`config.mk`:
```
export PLATFORM = ihp-sg13g2
export DESIGN_NAME = mult_div_unit
export DESIGN_NICKNAME = d
export VERILOG_FILES = /design/src/rtl/mult_div_pkg.sv /design/src/rtl/mult_div_unit_twos_negate.sv /design/src/rtl/mult_div_unit.sv
export SDC_FILE = /design/constraint.sdc
export NUM_CORES = 1
export LEC_CHECK = 0
export BUFFER_PORTS_ARGS = -buffer_cell sg13g2_buf_2
export CAP_MARGIN = 20
export CORE_MARGIN = 25
export CORE_UTILIZATION = 35
export DETAILED_ROUTE_END_ITERATION = 8
export RECOVER_POWER = 25
export SYNTH_ARGS = -nofsm -noshare
export SYNTH_HDL_FRONTEND = slang
export SYNTH_SLANG_ARGS = --single-unit
```
`constraint.sdc`:
```
create_clock -name clk -period 3 [get_ports clk]
set_input_delay 0.3 -clock clk [delete_from_list [all_inputs] [get_ports clk]]
set_output_delay 0.3 -clock clk [all_outputs]
set_load 0.01 [all_outputs]
```
`src/rtl/mult_div_pkg.sv`:
```
// Shared encodings for the multicycle multiply/divide unit: operation codes and FSM states.
package mult_div_pkg;

  typedef enum logic [1:0] {
    OP_MULT  = 2'b00,
    OP_MULTU = 2'b01,
    OP_DIV   = 2'b10,
    OP_DIVU  = 2'b11
  } op_e;

  typedef enum logic [2:0] {
    ST_IDLE,
    ST_MUL,
    ST_DIV,
    ST_FIN,
    ST_DZ
  } state_e;

  function automatic logic op_is_signed(input logic [1:0] op);
    return (op == OP_MULT) || (op == OP_DIV);
  endfunction

endpackage

```
`src/rtl/mult_div_unit_twos_negate.sv`:
```
// Conditional two's-complement negate, used for operand magnitudes and the result sign fix-up.
module twos_negate #(
  parameter int N = 32
) (
  input  logic [N-1:0] x_i,
  input  logic         neg_i,
  output logic [N-1:0] y_o
);

  assign y_o = neg_i ? (~x_i + 1'b1) : x_i;

endmodule

```
`src/rtl/mult_div_unit.sv`:
```
// Multicycle MULT/MULTU/DIV/DIVU unit: shift-add multiply and restoring divide sharing one
// 2*WIDTH shift register, with registered HI/LO results and a divide-by-zero pulse.
module mult_div_unit
  import mult_div_pkg::*;
#(
  parameter int WIDTH = 32
) (
  input  logic             clk,
  input  logic             reset,
  input  logic             start,
  input  logic [1:0]       op,
  input  logic [WIDTH-1:0] a,
  input  logic [WIDTH-1:0] b,
  output logic             busy,
  output logic             done,
  output logic             div_zero,
  output logic [WIDTH-1:0] hi,
  output logic [WIDTH-1:0] lo
);

  localparam int CW = $clog2(WIDTH + 1);
  localparam logic [CW-1:0] CNT_INIT = CW'(WIDTH);
  localparam logic [CW-1:0] CNT_LAST = CW'(1);

  state_e             state_q;
  logic               op_div_q;
  logic               sign_q_q;
  logic               sign_r_q;
  logic [CW-1:0]      cnt_q;
  logic [2*WIDTH-1:0] acc_q;
  logic [WIDTH-1:0]   opnd_q;

  logic               is_signed;
  logic [WIDTH-1:0]   mag_a, mag_b;
  logic [WIDTH:0]     mul_sum;
  logic [2*WIDTH-1:0] mul_acc_d;
  logic [WIDTH:0]     rem_shift;
  logic [WIDTH:0]     div_diff;
  logic [2*WIDTH-1:0] div_acc_d;
  logic [2*WIDTH-1:0] prod_fix;
  logic [WIDTH-1:0]   quo_fix, rem_fix;

  assign is_signed = op_is_signed(op);

  twos_negate #(.N(WIDTH)) u_neg_a (.x_i(a), .neg_i(is_signed & a[WIDTH-1]), .y_o(mag_a));
  twos_negate #(.N(WIDTH)) u_neg_b (.x_i(b), .neg_i(is_signed & b[WIDTH-1]), .y_o(mag_b));

  // Multiply: acc = {partial product, remaining multiplier bits}, shifted right each step.
  assign mul_sum   = acc_q[0] ? ({1'b0, acc_q[2*WIDTH-1:WIDTH]} + {1'b0, opnd_q})
                              : {1'b0, acc_q[2*WIDTH-1:WIDTH]};
  assign mul_acc_d = {mul_sum, acc_q[WIDTH-1:1]};

  // Divide: acc = {remainder, dividend/quotient}; the shifted remainder is WIDTH+1 bits so
  // the borrow of the trial subtract lands in the top bit.
  assign rem_shift = acc_q[2*WIDTH-1:WIDTH-1];
  assign div_diff  = rem_shift - {1'b0, opnd_q};
  assign div_acc_d = div_diff[WIDTH] ? {rem_shift[WIDTH-1:0], acc_q[WIDTH-2:0], 1'b0}
                                     : {div_diff[WIDTH-1:0], acc_q[WIDTH-2:0], 1'b1};

  twos_negate #(.N(2*WIDTH)) u_fix_p (.x_i(acc_q), .neg_i(sign_q_q), .y_o(prod_fix));
  twos_negate #(.N(WIDTH)) u_fix_q (.x_i(acc_q[WIDTH-1:0]), .neg_i(sign_q_q), .y_o(quo_fix));
  twos_negate #(.N(WIDTH)) u_fix_r (.x_i(acc_q[2*WIDTH-1:WIDTH]), .neg_i(sign_r_q),
                                    .y_o(rem_fix));

  always_ff @(posedge clk) begin
    if (reset) begin
      state_q  <= ST_IDLE;
      cnt_q    <= '0;
      busy     <= 1'b0;
      done     <= 1'b0;
      div_zero <= 1'b0;
      hi       <= '0;
      lo       <= '0;
    end else begin
      done     <= 1'b0;
      div_zero <= 1'b0;
      case (state_q)
        ST_IDLE: begin
          if (start) begin
            op_div_q <= op[1];
            sign_q_q <= is_signed & (a[WIDTH-1] ^ b[WIDTH-1]);
            sign_r_q <= is_signed & a[WIDTH-1];
            cnt_q    <= CNT_INIT;
            busy     <= 1'b1;
            if (!op[1]) begin
              state_q <= ST_MUL;
              acc_q   <= {{WIDTH{1'b0}}, mag_b};
              opnd_q  <= mag_a;
            end else begin
              state_q <= (b == '0) ? ST_DZ : ST_DIV;
              acc_q   <= {{WIDTH{1'b0}}, mag_a};
              opnd_q  <= mag_b;
            end
          end
        end
        ST_MUL, ST_DIV: begin
          acc_q <= (state_q == ST_MUL) ? mul_acc_d : div_acc_d;
          cnt_q <= cnt_q - 1'b1;
          if (cnt_q == CNT_LAST) state_q <= ST_FIN;
        end
        ST_FIN: begin
          if (op_div_q) begin
            hi <= rem_fix;
            lo <= quo_fix;
          end else begin
            hi <= prod_fix[2*WIDTH-1:WIDTH];
            lo <= prod_fix[WIDTH-1:0];
          end
          done    <= 1'b1;
          busy    <= 1'b0;
          state_q <= ST_IDLE;
        end
        ST_DZ: begin
          div_zero <= 1'b1;
          busy     <= 1'b0;
          state_q  <= ST_IDLE;
        end
        default: begin
          busy    <= 1'b0;
          state_q <= ST_IDLE;
        end
      endcase
    end
  end

endmodule

```
# [After elaboration in Yosys (flattened, before gate mapping)]
# Index checks and enable logic that the tools add are counted.
[word_totals] wordCells=75 inputBits=69 out_inout_bits=67 ff_bits=175
[classes] reduce_logical=11 eq_ne=8 add_sub_neg=8 muxes=25 bitwise=11
[ops] op="$mux W32" count=8
[ops] op="$mux W64" count=4
[ops] op="$add A32 B1 Y32 const B" count=4
[ops] op="$not A32 Y32" count=4
[ops] op="$pmux W64 S2" count=1
[ops] op="$add A64 B1 Y64 const B" count=1
[ops] op="$not A64 Y64" count=1
[ops] op="$add A32 B32 Y33" count=1
[ops] op="$mux W33" count=1
[ops] op="$sub A33 B32 Y33" count=1
[ops] op="$logic_not A32 Y1" count=1
[ops] op="$mux W3" count=4
[ops] op="$pmux W6 S2" count=1
[ops] op="$eq A3 B2 Y1 const B" count=2
[ops] op="$eq A6 B1 Y1 const B" count=1
[ops] op="$mux W6" count=1
[ops] op="$pmux W3 S2" count=1
[ops] op="$reduce_and A2 Y1" count=3
[ops] op="$reduce_and A3 Y1" count=2
[ops] op="$sub A6 B1 Y6 const B" count=1
[ops] op="$ne A2 B2 Y1 const B" count=2
[ops] op="$and A1 B1 Y1" count=3
[ops] op="$eq A3 B1 Y1 const B" count=1
[ops] op="$eq A3 B3 Y1 const B" count=1
[ops] op="10 further kinds" count=13

# [Logic depth before layout (Yosys ltp)]
# Gate-level depths: netlist of run 1.
[logic_depth] ltp_word=7 ltp_mapped=20 ltp_nobuf=14

# [By module]
# From an unflattened synthesis of run 1, not the netlist that was laid out.
[hier_totals] hier_cells=2524 area_unflattened_um2=31992.3
[modules_own_cells] module="mult_div_unit" instances=1 seq_area_each_um2=8573.0 area_per_inst_um2=25045.0 cells_each=1904
[modules_own_cells] module="twos_negate (u_fix_q ...)" instances=4 seq_area_each_um2=0.0 area_per_inst_um2=1103.2 cells_each=98
[modules_own_cells] module="twos_negate (u_fix_p)" instances=1 seq_area_each_um2=0.0 area_per_inst_um2=2534.7 cells_each=228

# [Worst setup path after synthesis of run 1]
# Ideal clock, no wire load.
[synth_timing] kind="flip-flop to flip-flop" from="reg acc_q[0]" to="reg hi[29]" t_required_ns=2.874 arrival_ns=2.403 slack_ns=0.472 setup_time_ns=0.126 path_buffers=6 stages_incl_launch_ff=21 cell_sequence="dfrbpq_1 buf_2 or4_1 buf_1 nor4_2 nand4_1 nor4_2 nand4_1 buf_1 nor4_2 o21ai_1 buf_2 or4_1 buf_1 or3_1 buf_2 nor3_1 a21oi_1 xnor2_1 nor2_1 nor3_1"
[synth_between] elab_chain_len=4
[synth_rtl] element="start: declaration" line="mult_div_unit.sv:30" text="logic [2*WIDTH-1:0] acc_q;"
[synth_rtl] element="start signal: assignment" line="mult_div_unit.sv:87" text="acc_q <= {{WIDTH{1'b0}}, mag_b};"
[synth_rtl] element="start signal: assignment" line="mult_div_unit.sv:91" text="acc_q <= {{WIDTH{1'b0}}, mag_a};"
[synth_rtl] element="start signal: assignment" line="mult_div_unit.sv:97" text="acc_q <= (state_q == ST_MUL) ? mul_acc_d : div_acc_d;"
[synth_rtl] element="$not A64 Y64" line="mult_div_unit_twos_negate.sv:10" text="assign y_o = neg_i ? (~x_i + 1'b1) : x_i;"
[synth_rtl] element="$add A64 B1 Y64" line="mult_div_unit_twos_negate.sv:10"
[synth_rtl] element="$mux W64" line="mult_div_unit_twos_negate.sv:10"
[synth_rtl] element="$mux W32" line="mult_div_unit.sv:102" text="if (op_div_q) begin"
[synth_rtl] element="end signal: assignment" line="mult_div_unit.sv:103" text="hi <= rem_fix;"
[synth_rtl] element="end signal: assignment" line="mult_div_unit.sv:106" text="hi <= prod_fix[2*WIDTH-1:WIDTH];"
[synth_rtl] element="end: declaration" line="mult_div_unit.sv:17" text="output logic [WIDTH-1:0] hi,"
# Every way passes these cells.
# A chain may end at the register's enable or synchronous reset.

# [Worst setup path after layout of run 1]
# Same ends and word-level chain as after synthesis.

==> results of run 1 <==
[logic make-up (layout without fill, tap and decap cells)]
kind of cell              Yosys count  in the layout  synth area share [%]
AOI/OAI and AO/OA                 531            531                  19.0
DFF                               175            175                  31.6
other                               1            175                0.0267
buffers and inverters             370            518                  9.58
xor gates and xnor gates          227            227                  12.1
and+or+nand+nor                   855            855                  27.2
muxes                               7              7                 0.468
[through the flow]
step | total power, mW | TNS (ns) | utilization (%)
after global placement | 9.16 | 0 | 38.0
after detailed placement | 9.25 | 0 | 38.0
after global routing | 13.4 | -0.0322 | 41.0
after floorplan | 7.95 | 0 | -
after CTS | 12.6 | 0 | 41.0
final | 12.7 | 0 | 41.0
[metal layers]
layer | global-route usage, % | vias up
Metal3 | 13.2 | 585
Metal1 | - | 7776
Metal4 | 0.393 | 4
Metal2 | 21.8 | 7173
Metal5 | 0 | -
[placed cells by master, fill, tap and decap left out, types with 12 or more instances in the layout]
| cell type | n |
|---|---|
| a21o_1 | 22 |
| a21oi_1 | 197 |
| a221oi_1 | 35 |
| a22oi_1 | 41 |
| and2_1 | 34 |
| and3_1 | 28 |
| buf_1 | 259 |
| buf_16 | 49 |
| buf_2 | 88 |
| dfrbpq_1 | 175 |
| inv_1 | 119 |
| nand2_1 | 237 |
| nand2b_1 | 36 |
| nand3_1 | 31 |
| nand4_1 | 12 |
| nor2_1 | 246 |
| nor2b_1 | 27 |
| nor3_1 | 102 |
| nor4_1 | 17 |
| o21ai_1 | 235 |
| or2_1 | 23 |
| or3_1 | 20 |
| or4_1 | 14 |
| tiehi | 175 |
| xnor2_1 | 168 |
| xor2_1 | 59 |
[power groups by stage]
stage | Combinational (mW) | Clock (mW) | Sequential (mW)
after floorplan | 3.93 | 0 | 4.02
after global placement | 4.72 | 0 | 4.44
after detailed placement | 4.80 | 0 | 4.45
after CTS | 4.83 | 3.36 | 4.42
after global routing | 5.41 | 3.48 | 4.50
final | 4.90 | 3.34 | 4.43
[repair_timing]
action	in CTS	in global routing
resized for setup	0	3
endpoints found under the setup margin	0	33
setup buffers	0	3
[area by class of cell]
| type | count | area (um^2) |
|---|---|---|
| fillers | 4964 | 45300 |
| multi-input cells | 1620 | 16000 |
| flip-flops and latches | 175 | 8570 |
| repair buffers | 350 | 2730 |
| clock buffers | 49 | 2220 |
| tie cells | 175 | 1270 |
| inverters | 104 | 566 |
| clock inverters | 15 | 81.6 |
[registers in the layout, summed over array words and instances (netlist names)]
name / cells
done: 1
op_div_q: 1
div_zero: 1
cnt_q: 6
lo: 32
sign_q_q: 1
acc_q: 64
sign_r_q: 1
state_q: 3
busy: 1
opnd_q: 32
hi: 32
[worst paths after layout]
kind	start	to	slack [ns]	depth (start not counted)
setup / recovery	acc_q[0]	hi[29]	0.30	15
hold / removal	start	cnt_q[5]	0.26	3
setup reg to reg	acc_q[0]	hi[29]	0.30	15
hold reg to reg	hi[5]	hi[5]	0.29	2
[worst reg2reg max path, stage delays in order (launching register included)]
cell	delay (ns)
dfrbpq_1	0.22
or4_1	0.27
nor4_2	0.16
nand4_1	0.24
nor4_2	0.18
nand4_1	0.22
nor4_2	0.17
buf_8	0.13
o21ai_1	0.08
or4_1	0.22
or3_1	0.20
nor3_1	0.14
a21oi_1	0.11
xnor2_1	0.09
nor2_1	0.05
nor3_1	0.08
==> results.py, run 1 <==
metrics = {
    "run_status": {
        "status": "finished with violations",
        "violations": "max-fanout violations",
    },
    "timing": {
        "final_max_slew_viol_count": 0,
        "fin_worst_skew_ns": 0.0264,
        "tightest_slew_ns": 0.647,
        "hold_viol_final": 0,
        "fmax_mhz": 370,
        "fin_crit_sh_pct": 90.1,
        "finalSetupViolCount": 0,
        "drv_fanout": 1,
        "timing.hold.ws_ns": 0.262,
        "fin_ws_ns": 0.298,
        "period_minus_slack_ns": 2.70,
        "rsz0062_at_grt": "yes",
        "relSlewSlack_pct": 74.2,
    },
    "global_routing": {
        "antenna_found_initial": 0,
        "grt_max_degree": 17,
        "overflow": 0,
        "grt_pass1_wl_mm": 107,
        "grt_usage_pct": 8.61,
        "grt_pass1_vias": 14800,
    },
    "min_path": {
        "hp-class": "input pin to flop",
    },
    "synth": {
        "synth_top_flop_cell": "dfrbpq_1",
        "syn_avg_cell_area_um2": 12.5,
        "yosys.area.top_type": "dfrbpq_1",
        "synth_cells": 2166,
        "synth_top_area_share_pct": 31.6,
        "netlist_top_cells_count": "nor2_1, nand2_1, o21ai_1",
        "yosysUniqueCellTypes": 34,
        "synth_area_um2": 27100,
        "synth_area_leaders": "dfrbpq_1, xnor2_1, o21ai_1, a21oi_1, nor2_1",
        "yosysSeqAreaShare_pct": 31.6,
        "synth_most_common_cell": "nor2_1",
        "ys_warn_count": 1,
        "ys_seq_elements": 175,
    },
    "finish": {
        "design_area_um2": 31400,
        "syn_to_final_growth_pct": 15.8,
        "final_cells": 2488,
        "drive_gt1_share_pct": 6.23,
        "final_nets": 2544,
        "antenna_cells": 0,
    },
    "floorplan": {
        "core_area_um2": 76700,
        "dieArea_um2": 108000,
        "die_h_um": 328,
        "die_w_um": 328,
        "ios": 136,
        "initial_utilization_pct": 35.4,
        "rows": 73,
        "nWellTaps": 0,
    },
    "worst_setup_path": {
        "critical_path.max_fanout": 6,
        "cpMaxStageDelayCell": "or4_1",
        "cp-end-kind": "flop",
        "cp_cell_sequence": "or4_1, nor4_2, nand4_1, nor4_2, nand4_1, nor4_2, buf_8, o21ai_1, or4_1, or3_1, nor3_1, a21oi_1, xnor2_1, nor2_1, nor3_1",
        "max_stage_delay_ns": 0.27,
        "critPathTopFamily": "simple AND/OR/NAND/NOR gates",
        "required_ns": 3.16,
        "cp_common_cell": "nor4_2",
        "crit_buf_inv": 1,
        "start_kind": "flop",
        "worstPathArrival_ns": 2.86,
        "crit_type": "flop to flop",
    },
    "route": {
        "wl_metal4_mm": 4.10,
        "drt-pass1-iter-count": 5,
        "post_drt_via_cell_ratio": 6.25,
        "drc": 0,
        "wl_mm": 72.0,
        "highest_layer": "Metal5",
        "wl_metal2_mm": 37.4,
        "vias": 15500,
        "wire_per_inst_um": 29.0,
        "antenna_left": 0,
        "drt-initial-drc-count": 1200,
        "wl_metal3_mm": 30.5,
    },
    "cts": {
        "cts_sinks": 175,
        "clk_latency_ns": 0.31,
        "clk_pin_slew_ns": 0.02,
        "cts_buffers": 49,
        "h-tree-depth": 5,
        "cts_tree": "built",
        "cts_hold_buf": 0,
        "cts-root-buf": "buf_16",
        "clk_path_buf_depth": 3,
    },
    "pwr": {
        "ir_worst_vdd_mv": 9.18,
        "combPwrFrac_pct": 38.7,
        "clockPowerShare_pct": 26.3,
        "power_switching_mw": 4.49,
        "p_per_area_nw_per_um2": 403,
        "p_int_mw": 8.18,
        "p_sw_share_pct": 35.4,
        "seqPwrFrac_pct": 35.0,
        "p_leak_nw": 2950,
    },
    "placement": {
        "gp_congestion": 0.532,
        "place_ws_ns": 0.0749,
        "place_area_um2": 29200,
        "dp.cells": 2421,
        "io_buffers": 135,
        "hpwl_mm": 59.7,
    },
    "flow_run": {
        "maxCapViolations": 0,
    },
}
Power figures use the tool's default switching activity.
==> run 2, diff against run 1 <==
- GPL_ROUTABILITY_DRIVEN: unset -> 0
- clock period: 3 -> 2.3 ns (I/O delays scaled with it)
==> results.py, run 2 (synthesis gave the netlist of run 1 again) <==
metrics = {
    "run_status": {
        "status": "finished with violations",
        "violations": "max-fanout violations, negative setup slack",
    },
    "finish": {
        "final_nets": 2875,
        "syn_to_final_growth_pct": 30.3,
        "antenna_cells": 0,
        "drive_gt1_share_pct": 13.2,
        "final_cells": 2819,
        "postLayoutCoreUtil_pct": 46.1,
        "final_common_cell": "buf_1",
        "design_area_um2": 35300,
        "largest_register_ffs": 64,
        "most-common-layout-cells": "buf_1, o21ai_1, nand2_1",
        "top_register": "acc_q",
        "fill_cells": 4758,
    },
    "timing": {
        "hold_viol_final": 0,
        "fin_crit_sh_pct": 116,
        "tightest_slew_ns": 0.566,
        "timing.hold.ws_ns": 0.178,
        "fin_ws_ns": -0.372,
        "tns_ns": -8.94,
        "fmax_mhz": 374,
        "finalSetupViolCount": 66,
        "drv_fanout": 1,
        "final_max_slew_viol_count": 0,
        "rsz0062_at_grt": "yes",
        "fin_worst_skew_ns": 0.00673,
        "period_minus_slack_ns": 2.67,
        "relSlewSlack_pct": 77.4,
    },
    "worst_setup_path": {
        "cp-end-kind": "flop",
        "reg2reg_slack_ns": -0.37,
        "max_stage_delay_ns": 0.25,
        "worstRegToRegCells": 18,
        "worstPathArrival_ns": 2.84,
        "startpoint": "acc_q[1]",
        "cp_cell_sequence": "or4_1, nor4_2, nand4_1, buf_1, nor4_2, nand4_1, buf_2, nor4_2, buf_8, o21ai_1, buf_4, or4_1, or3_1, nor3_2, buf_1, nor2_2, xnor2_1, a21oi_1",
        "reg2reg_from": "acc_q[1]",
        "critical_path.max_fanout": 5,
        "crit_type": "flop to flop",
        "reg2reg_to": "hi[28]",
        "start_kind": "flop",
        "cpMaxStageDelayCell": "or4_1",
        "required_ns": 2.47,
        "cp_common_cell": "nor4_2",
    },
    "route": {
        "drt-pass1-iter-count": 4,
        "drt-initial-drc-count": 1192,
        "post_drt_via_cell_ratio": 5.99,
        "drc": 0,
        "wire_per_inst_um": 27.8,
        "vias": 16900,
        "wl_mm": 78.3,
        "antenna_left": 0,
    },
    "floorplan": {
        "die_h_um": 328,
        "nWellTaps": 0,
        "initial_utilization_pct": 35.4,
        "rows": 73,
        "core_area_um2": 76700,
        "dieArea_um2": 108000,
        "ios": 136,
        "die_w_um": 328,
    },
    "min_path": {
        "whs_path_depth": 3,
        "hp-class": "input pin to flop",
        "min_from": "start",
        "hold_end": "busy",
    },
    "cts": {
        "h-tree-depth": 5,
        "cts_sinks": 175,
        "clk_pin_slew_ns": 0.02,
        "cts_hold_buf": 0,
        "cts_buffers": 49,
        "clk_latency_ns": 0.30,
        "cts_tree": "built",
        "cts-root-buf": "buf_16",
        "clk_path_buf_depth": 3,
    },
    "flow_run": {
        "maxCapViolations": 0,
    },
    "placement": {
        "hpwl_mm": 62.4,
        "io_buffers": 135,
        "place_area_um2": 31000,
        "place_ws_ns": -0.359,
        "dp.cells": 2647,
    },
    "pwr": {
        "p_leak_nw": 2770,
        "p_per_area_nw_per_um2": 520,
        "ir_worst_vdd_mv": 33.4,
        "finalPower_mw": 18.4,
    },
    "global_routing": {
        "grt_max_degree": 17,
        "grt_usage_pct": 9.24,
        "overflow": 0,
        "grt_pass1_wl_mm": 116,
        "grt_pass1_vias": 16200,
        "antenna_found_initial": 0,
    },
}
run 2: cell count changes in the layout (fill, tap and decap cells not counted), sizes merged:
| cell | before | now |
|---|---|---|
| buf | 399 | 730 |
run 2: worst max-delay path by stage:
stage | end | slack (ns) | cells after the start
after floorplan | hi[29] | -0.16 | 20
after global placement | acc_q[31] | -0.34 | 16
after detailed placement | hi[29] | -0.36 | 16
after CTS | hi[31] | -0.30 | 16
after global routing | hi[28] | -0.53 | 18
final | hi[28] | -0.37 | 18
run 2: repair_timing:
action | in CTS | in global routing
setup buffers | 84 | 58
pin swaps | 56 | 132
resized for setup | 77 | 125
hold endpoints to repair | 0 | 0
endpoints found under the setup margin | 66 | 90
run 2: critical path: cells and delay by family, from the launching register on:
| kind | cells | cell delay [ns] |
|---|---|---|
| simple gates | 10 | 1.56 |
| flops | 1 | 0.17 |
| compound gates | 2 | 0.14 |
| buf+inv | 5 | 0.58 |
| xor+xnor | 1 | 0.10 |
run 2: layout make-up:
cell class / instances / area, um^2 / share of cell area [%]
tie cells: 175 / 1270 / 3.59
repair buffers: 681 / 5990 / 16.9
clock buffers: 49 / 2220 / 6.29
flip-flops and latches: 175 / 8590 / 24.3
multi-input cells: 1620 / 16600 / 47.0
inverters: 104 / 584 / 1.65
clock inverters: 15 / 81.6 / 0.231
run 2: routing by layer:
metal	vias up	wire, um	GRT usage, %
Metal3	640	33500	14.4
Metal1	8451	-	-
Metal4	11	5200	0.853
Metal5	-	79	0
Metal2	7779	39500	22.6
run 2: power by group:
| part | switching, mW | internal [mW] |
|---|---|---|
| Sequential | 0.494 | 5.13 |
| Combinational | 4.71 | 3.69 |
| Clock | 1.26 | 3.11 |
| Total | 6.47 | 11.9 |
==> run 3, diff against run 2 <==
- PLACE_DENSITY_LB_ADDON: unset -> 0.12
- clock period: 2.3 -> 2.4 ns (I/O delays scaled with it)
==> results.py, run 3 (synthesis gave the netlist of run 1 again) <==
metrics = {
    "finish": {
        "fill_cells": 4901,
        "seq_area_um2": 8580,
        "top_register": "acc_q",
        "most-common-layout-cells": "buf_1, o21ai_1, nand2_1, nor2_1",
        "drive_gt1_share_pct": 11.8,
        "final_common_cell": "buf_1",
        "antenna_cells": 0,
        "largest_register_ffs": 64,
        "syn_to_final_growth_pct": 27.1,
        "final_nets": 2807,
        "final_cells": 2751,
        "design_area_um2": 34500,
        "multi_input_area_um2": 16500,
    },
    "route": {
        "wl_metal2_mm": 41.7,
        "drt-initial-drc-count": 923,
        "wl_metal3_mm": 35.9,
        "wl_mm": 80.8,
        "highest_layer": "Metal5",
        "post_drt_via_cell_ratio": 5.94,
        "antenna_left": 0,
        "wire_per_inst_um": 29.4,
        "wl_metal4_mm": 3.16,
        "drc": 0,
        "vias": 16400,
        "drt-pass1-iter-count": 4,
    },
    "run_status": {
        "violations": "max-fanout violations, negative setup slack",
        "status": "finished with violations",
    },
    "cts": {
        "h-tree-depth": 5,
        "cts_tree": "built",
        "cts_buffers": 49,
        "clk_path_buf_depth": 3,
        "cts_sinks": 175,
        "clk_pin_slew_ns": 0.02,
        "clk_latency_ns": 0.30,
        "cts-root-buf": "buf_16",
    },
    "timing": {
        "fin_crit_sh_pct": 121,
        "rsz0062_at_grt": "yes",
        "hold_viol_final": 0,
        "fin_worst_skew_ns": 0.00713,
        "final_max_slew_viol_count": 0,
        "period_minus_slack_ns": 2.91,
        "fin_ws_ns": -0.511,
        "drv_fanout": 1,
        "finalSetupViolCount": 62,
        "timing.hold.ws_ns": 0.171,
        "relSlewSlack_pct": 81.4,
        "tightest_slew_ns": 0.467,
        "tns_ns": -7.49,
        "fmax_mhz": 344,
    },
    "placement": {
        "place_area_um2": 30800,
        "hpwl_mm": 66.5,
        "io_buffers": 135,
        "dp.cells": 2618,
    },
    "floorplan": {
        "core_area_um2": 76700,
        "die_w_um": 328,
        "dieArea_um2": 108000,
        "die_h_um": 328,
        "initial_utilization_pct": 35.4,
        "rows": 73,
        "ios": 136,
        "nWellTaps": 0,
    },
    "worst_setup_path": {
        "critical_path.max_fanout": 2,
        "cpMaxStageDelayCell": "or4_1",
        "cp-end-kind": "flop",
        "cp_common_cell": "buf_1",
        "crit_buf_inv": 28,
        "max_stage_delay_ns": 0.26,
        "critPathTopFamily": "buffers and inverters",
        "required_ns": 2.58,
        "start_kind": "flop",
        "crit_type": "flop to flop",
        "worstPathArrival_ns": 3.09,
    },
    "global_routing": {
        "overflow": 0,
        "grt_pass1_vias": 16100,
        "grt_usage_pct": 9.65,
        "grt_max_degree": 17,
        "grt_pass1_wl_mm": 118,
        "antenna_found_initial": 0,
    },
    "pwr": {
        "ir_worst_vdd_mv": 11.1,
        "p_per_area_nw_per_um2": 503,
        "p_leak_nw": 2790,
    },
    "min_path": {
        "hp-class": "input pin to flop",
    },
    "flow_run": {
        "maxCapViolations": 0,
    },
}
==> run 3: changes by cell type in the layout (fill, tap and decap cells not counted), sizes merged <==
cell  before  now
buf      730  662
==> run 3: final timing paths <==
check             cells past startpoint  endpoint  slack, ns  startpoint
setup / recovery                     35     lo[6]      -0.51    acc_q[1]
hold / removal                        2  cnt_q[3]       0.17       reset
setup reg to reg                     35     lo[6]      -0.51    acc_q[1]
hold reg to reg                       2     hi[2]       0.29       hi[2]
==> run 3: report_power, final <==
part	internal, mW	switching, mW
clock network	2.98	1.22
logic	3.25	4.55
registers	4.91	0.444
==> run 3: cell type report <==
class | count | share of cell area, %
clock buffers | 49 | 6.44
multi-input cells | 1620 | 47.7
flip-flops and latches | 175 | 24.9
tie cells | 175 | 3.68
repair buffers | 613 | 15.4
inverters | 104 | 1.65
clock inverters | 15 | 0.237
==> run 3: timing repair <==
action | CTS | global route
hold buffers | 0 | 0
pin swaps | 62 | 94
endpoints found under the setup margin | 56 | 77
gates resized for setup | 57 | 89
setup buffers | 39 | 45
==> run 3: stage by stage <==
stage                     setup WS, ns  utilization [%]  power [mW]
after floorplan                -0.0642                -        9.95
after global placement          -0.419             40.2        12.3
after detailed placement        -0.413             40.2        12.3
after CTS                       -0.351             44.1        17.0
after global routing            -0.686             45.0        18.4
final                           -0.511             45.0        17.3
==> run 3: worst register-to-register path: cells and delay by family (launching register included) <==
| kind | cells | stage delay [ns] |
|---|---|---|
| flops | 1 | 0.18 |
| simple gates | 4 | 0.41 |
| xor+xnor | 1 | 0.13 |
| compound gates | 2 | 0.17 |
| buf+inv | 28 | 1.89 |
==> run 3: per-layer routing <==
metal	GRT usage, %	vias to the layer above
Metal1	-	8305
Metal2	23.4	7569
Metal3	15.6	476
Metal4	0.279	2
Metal5	0	-
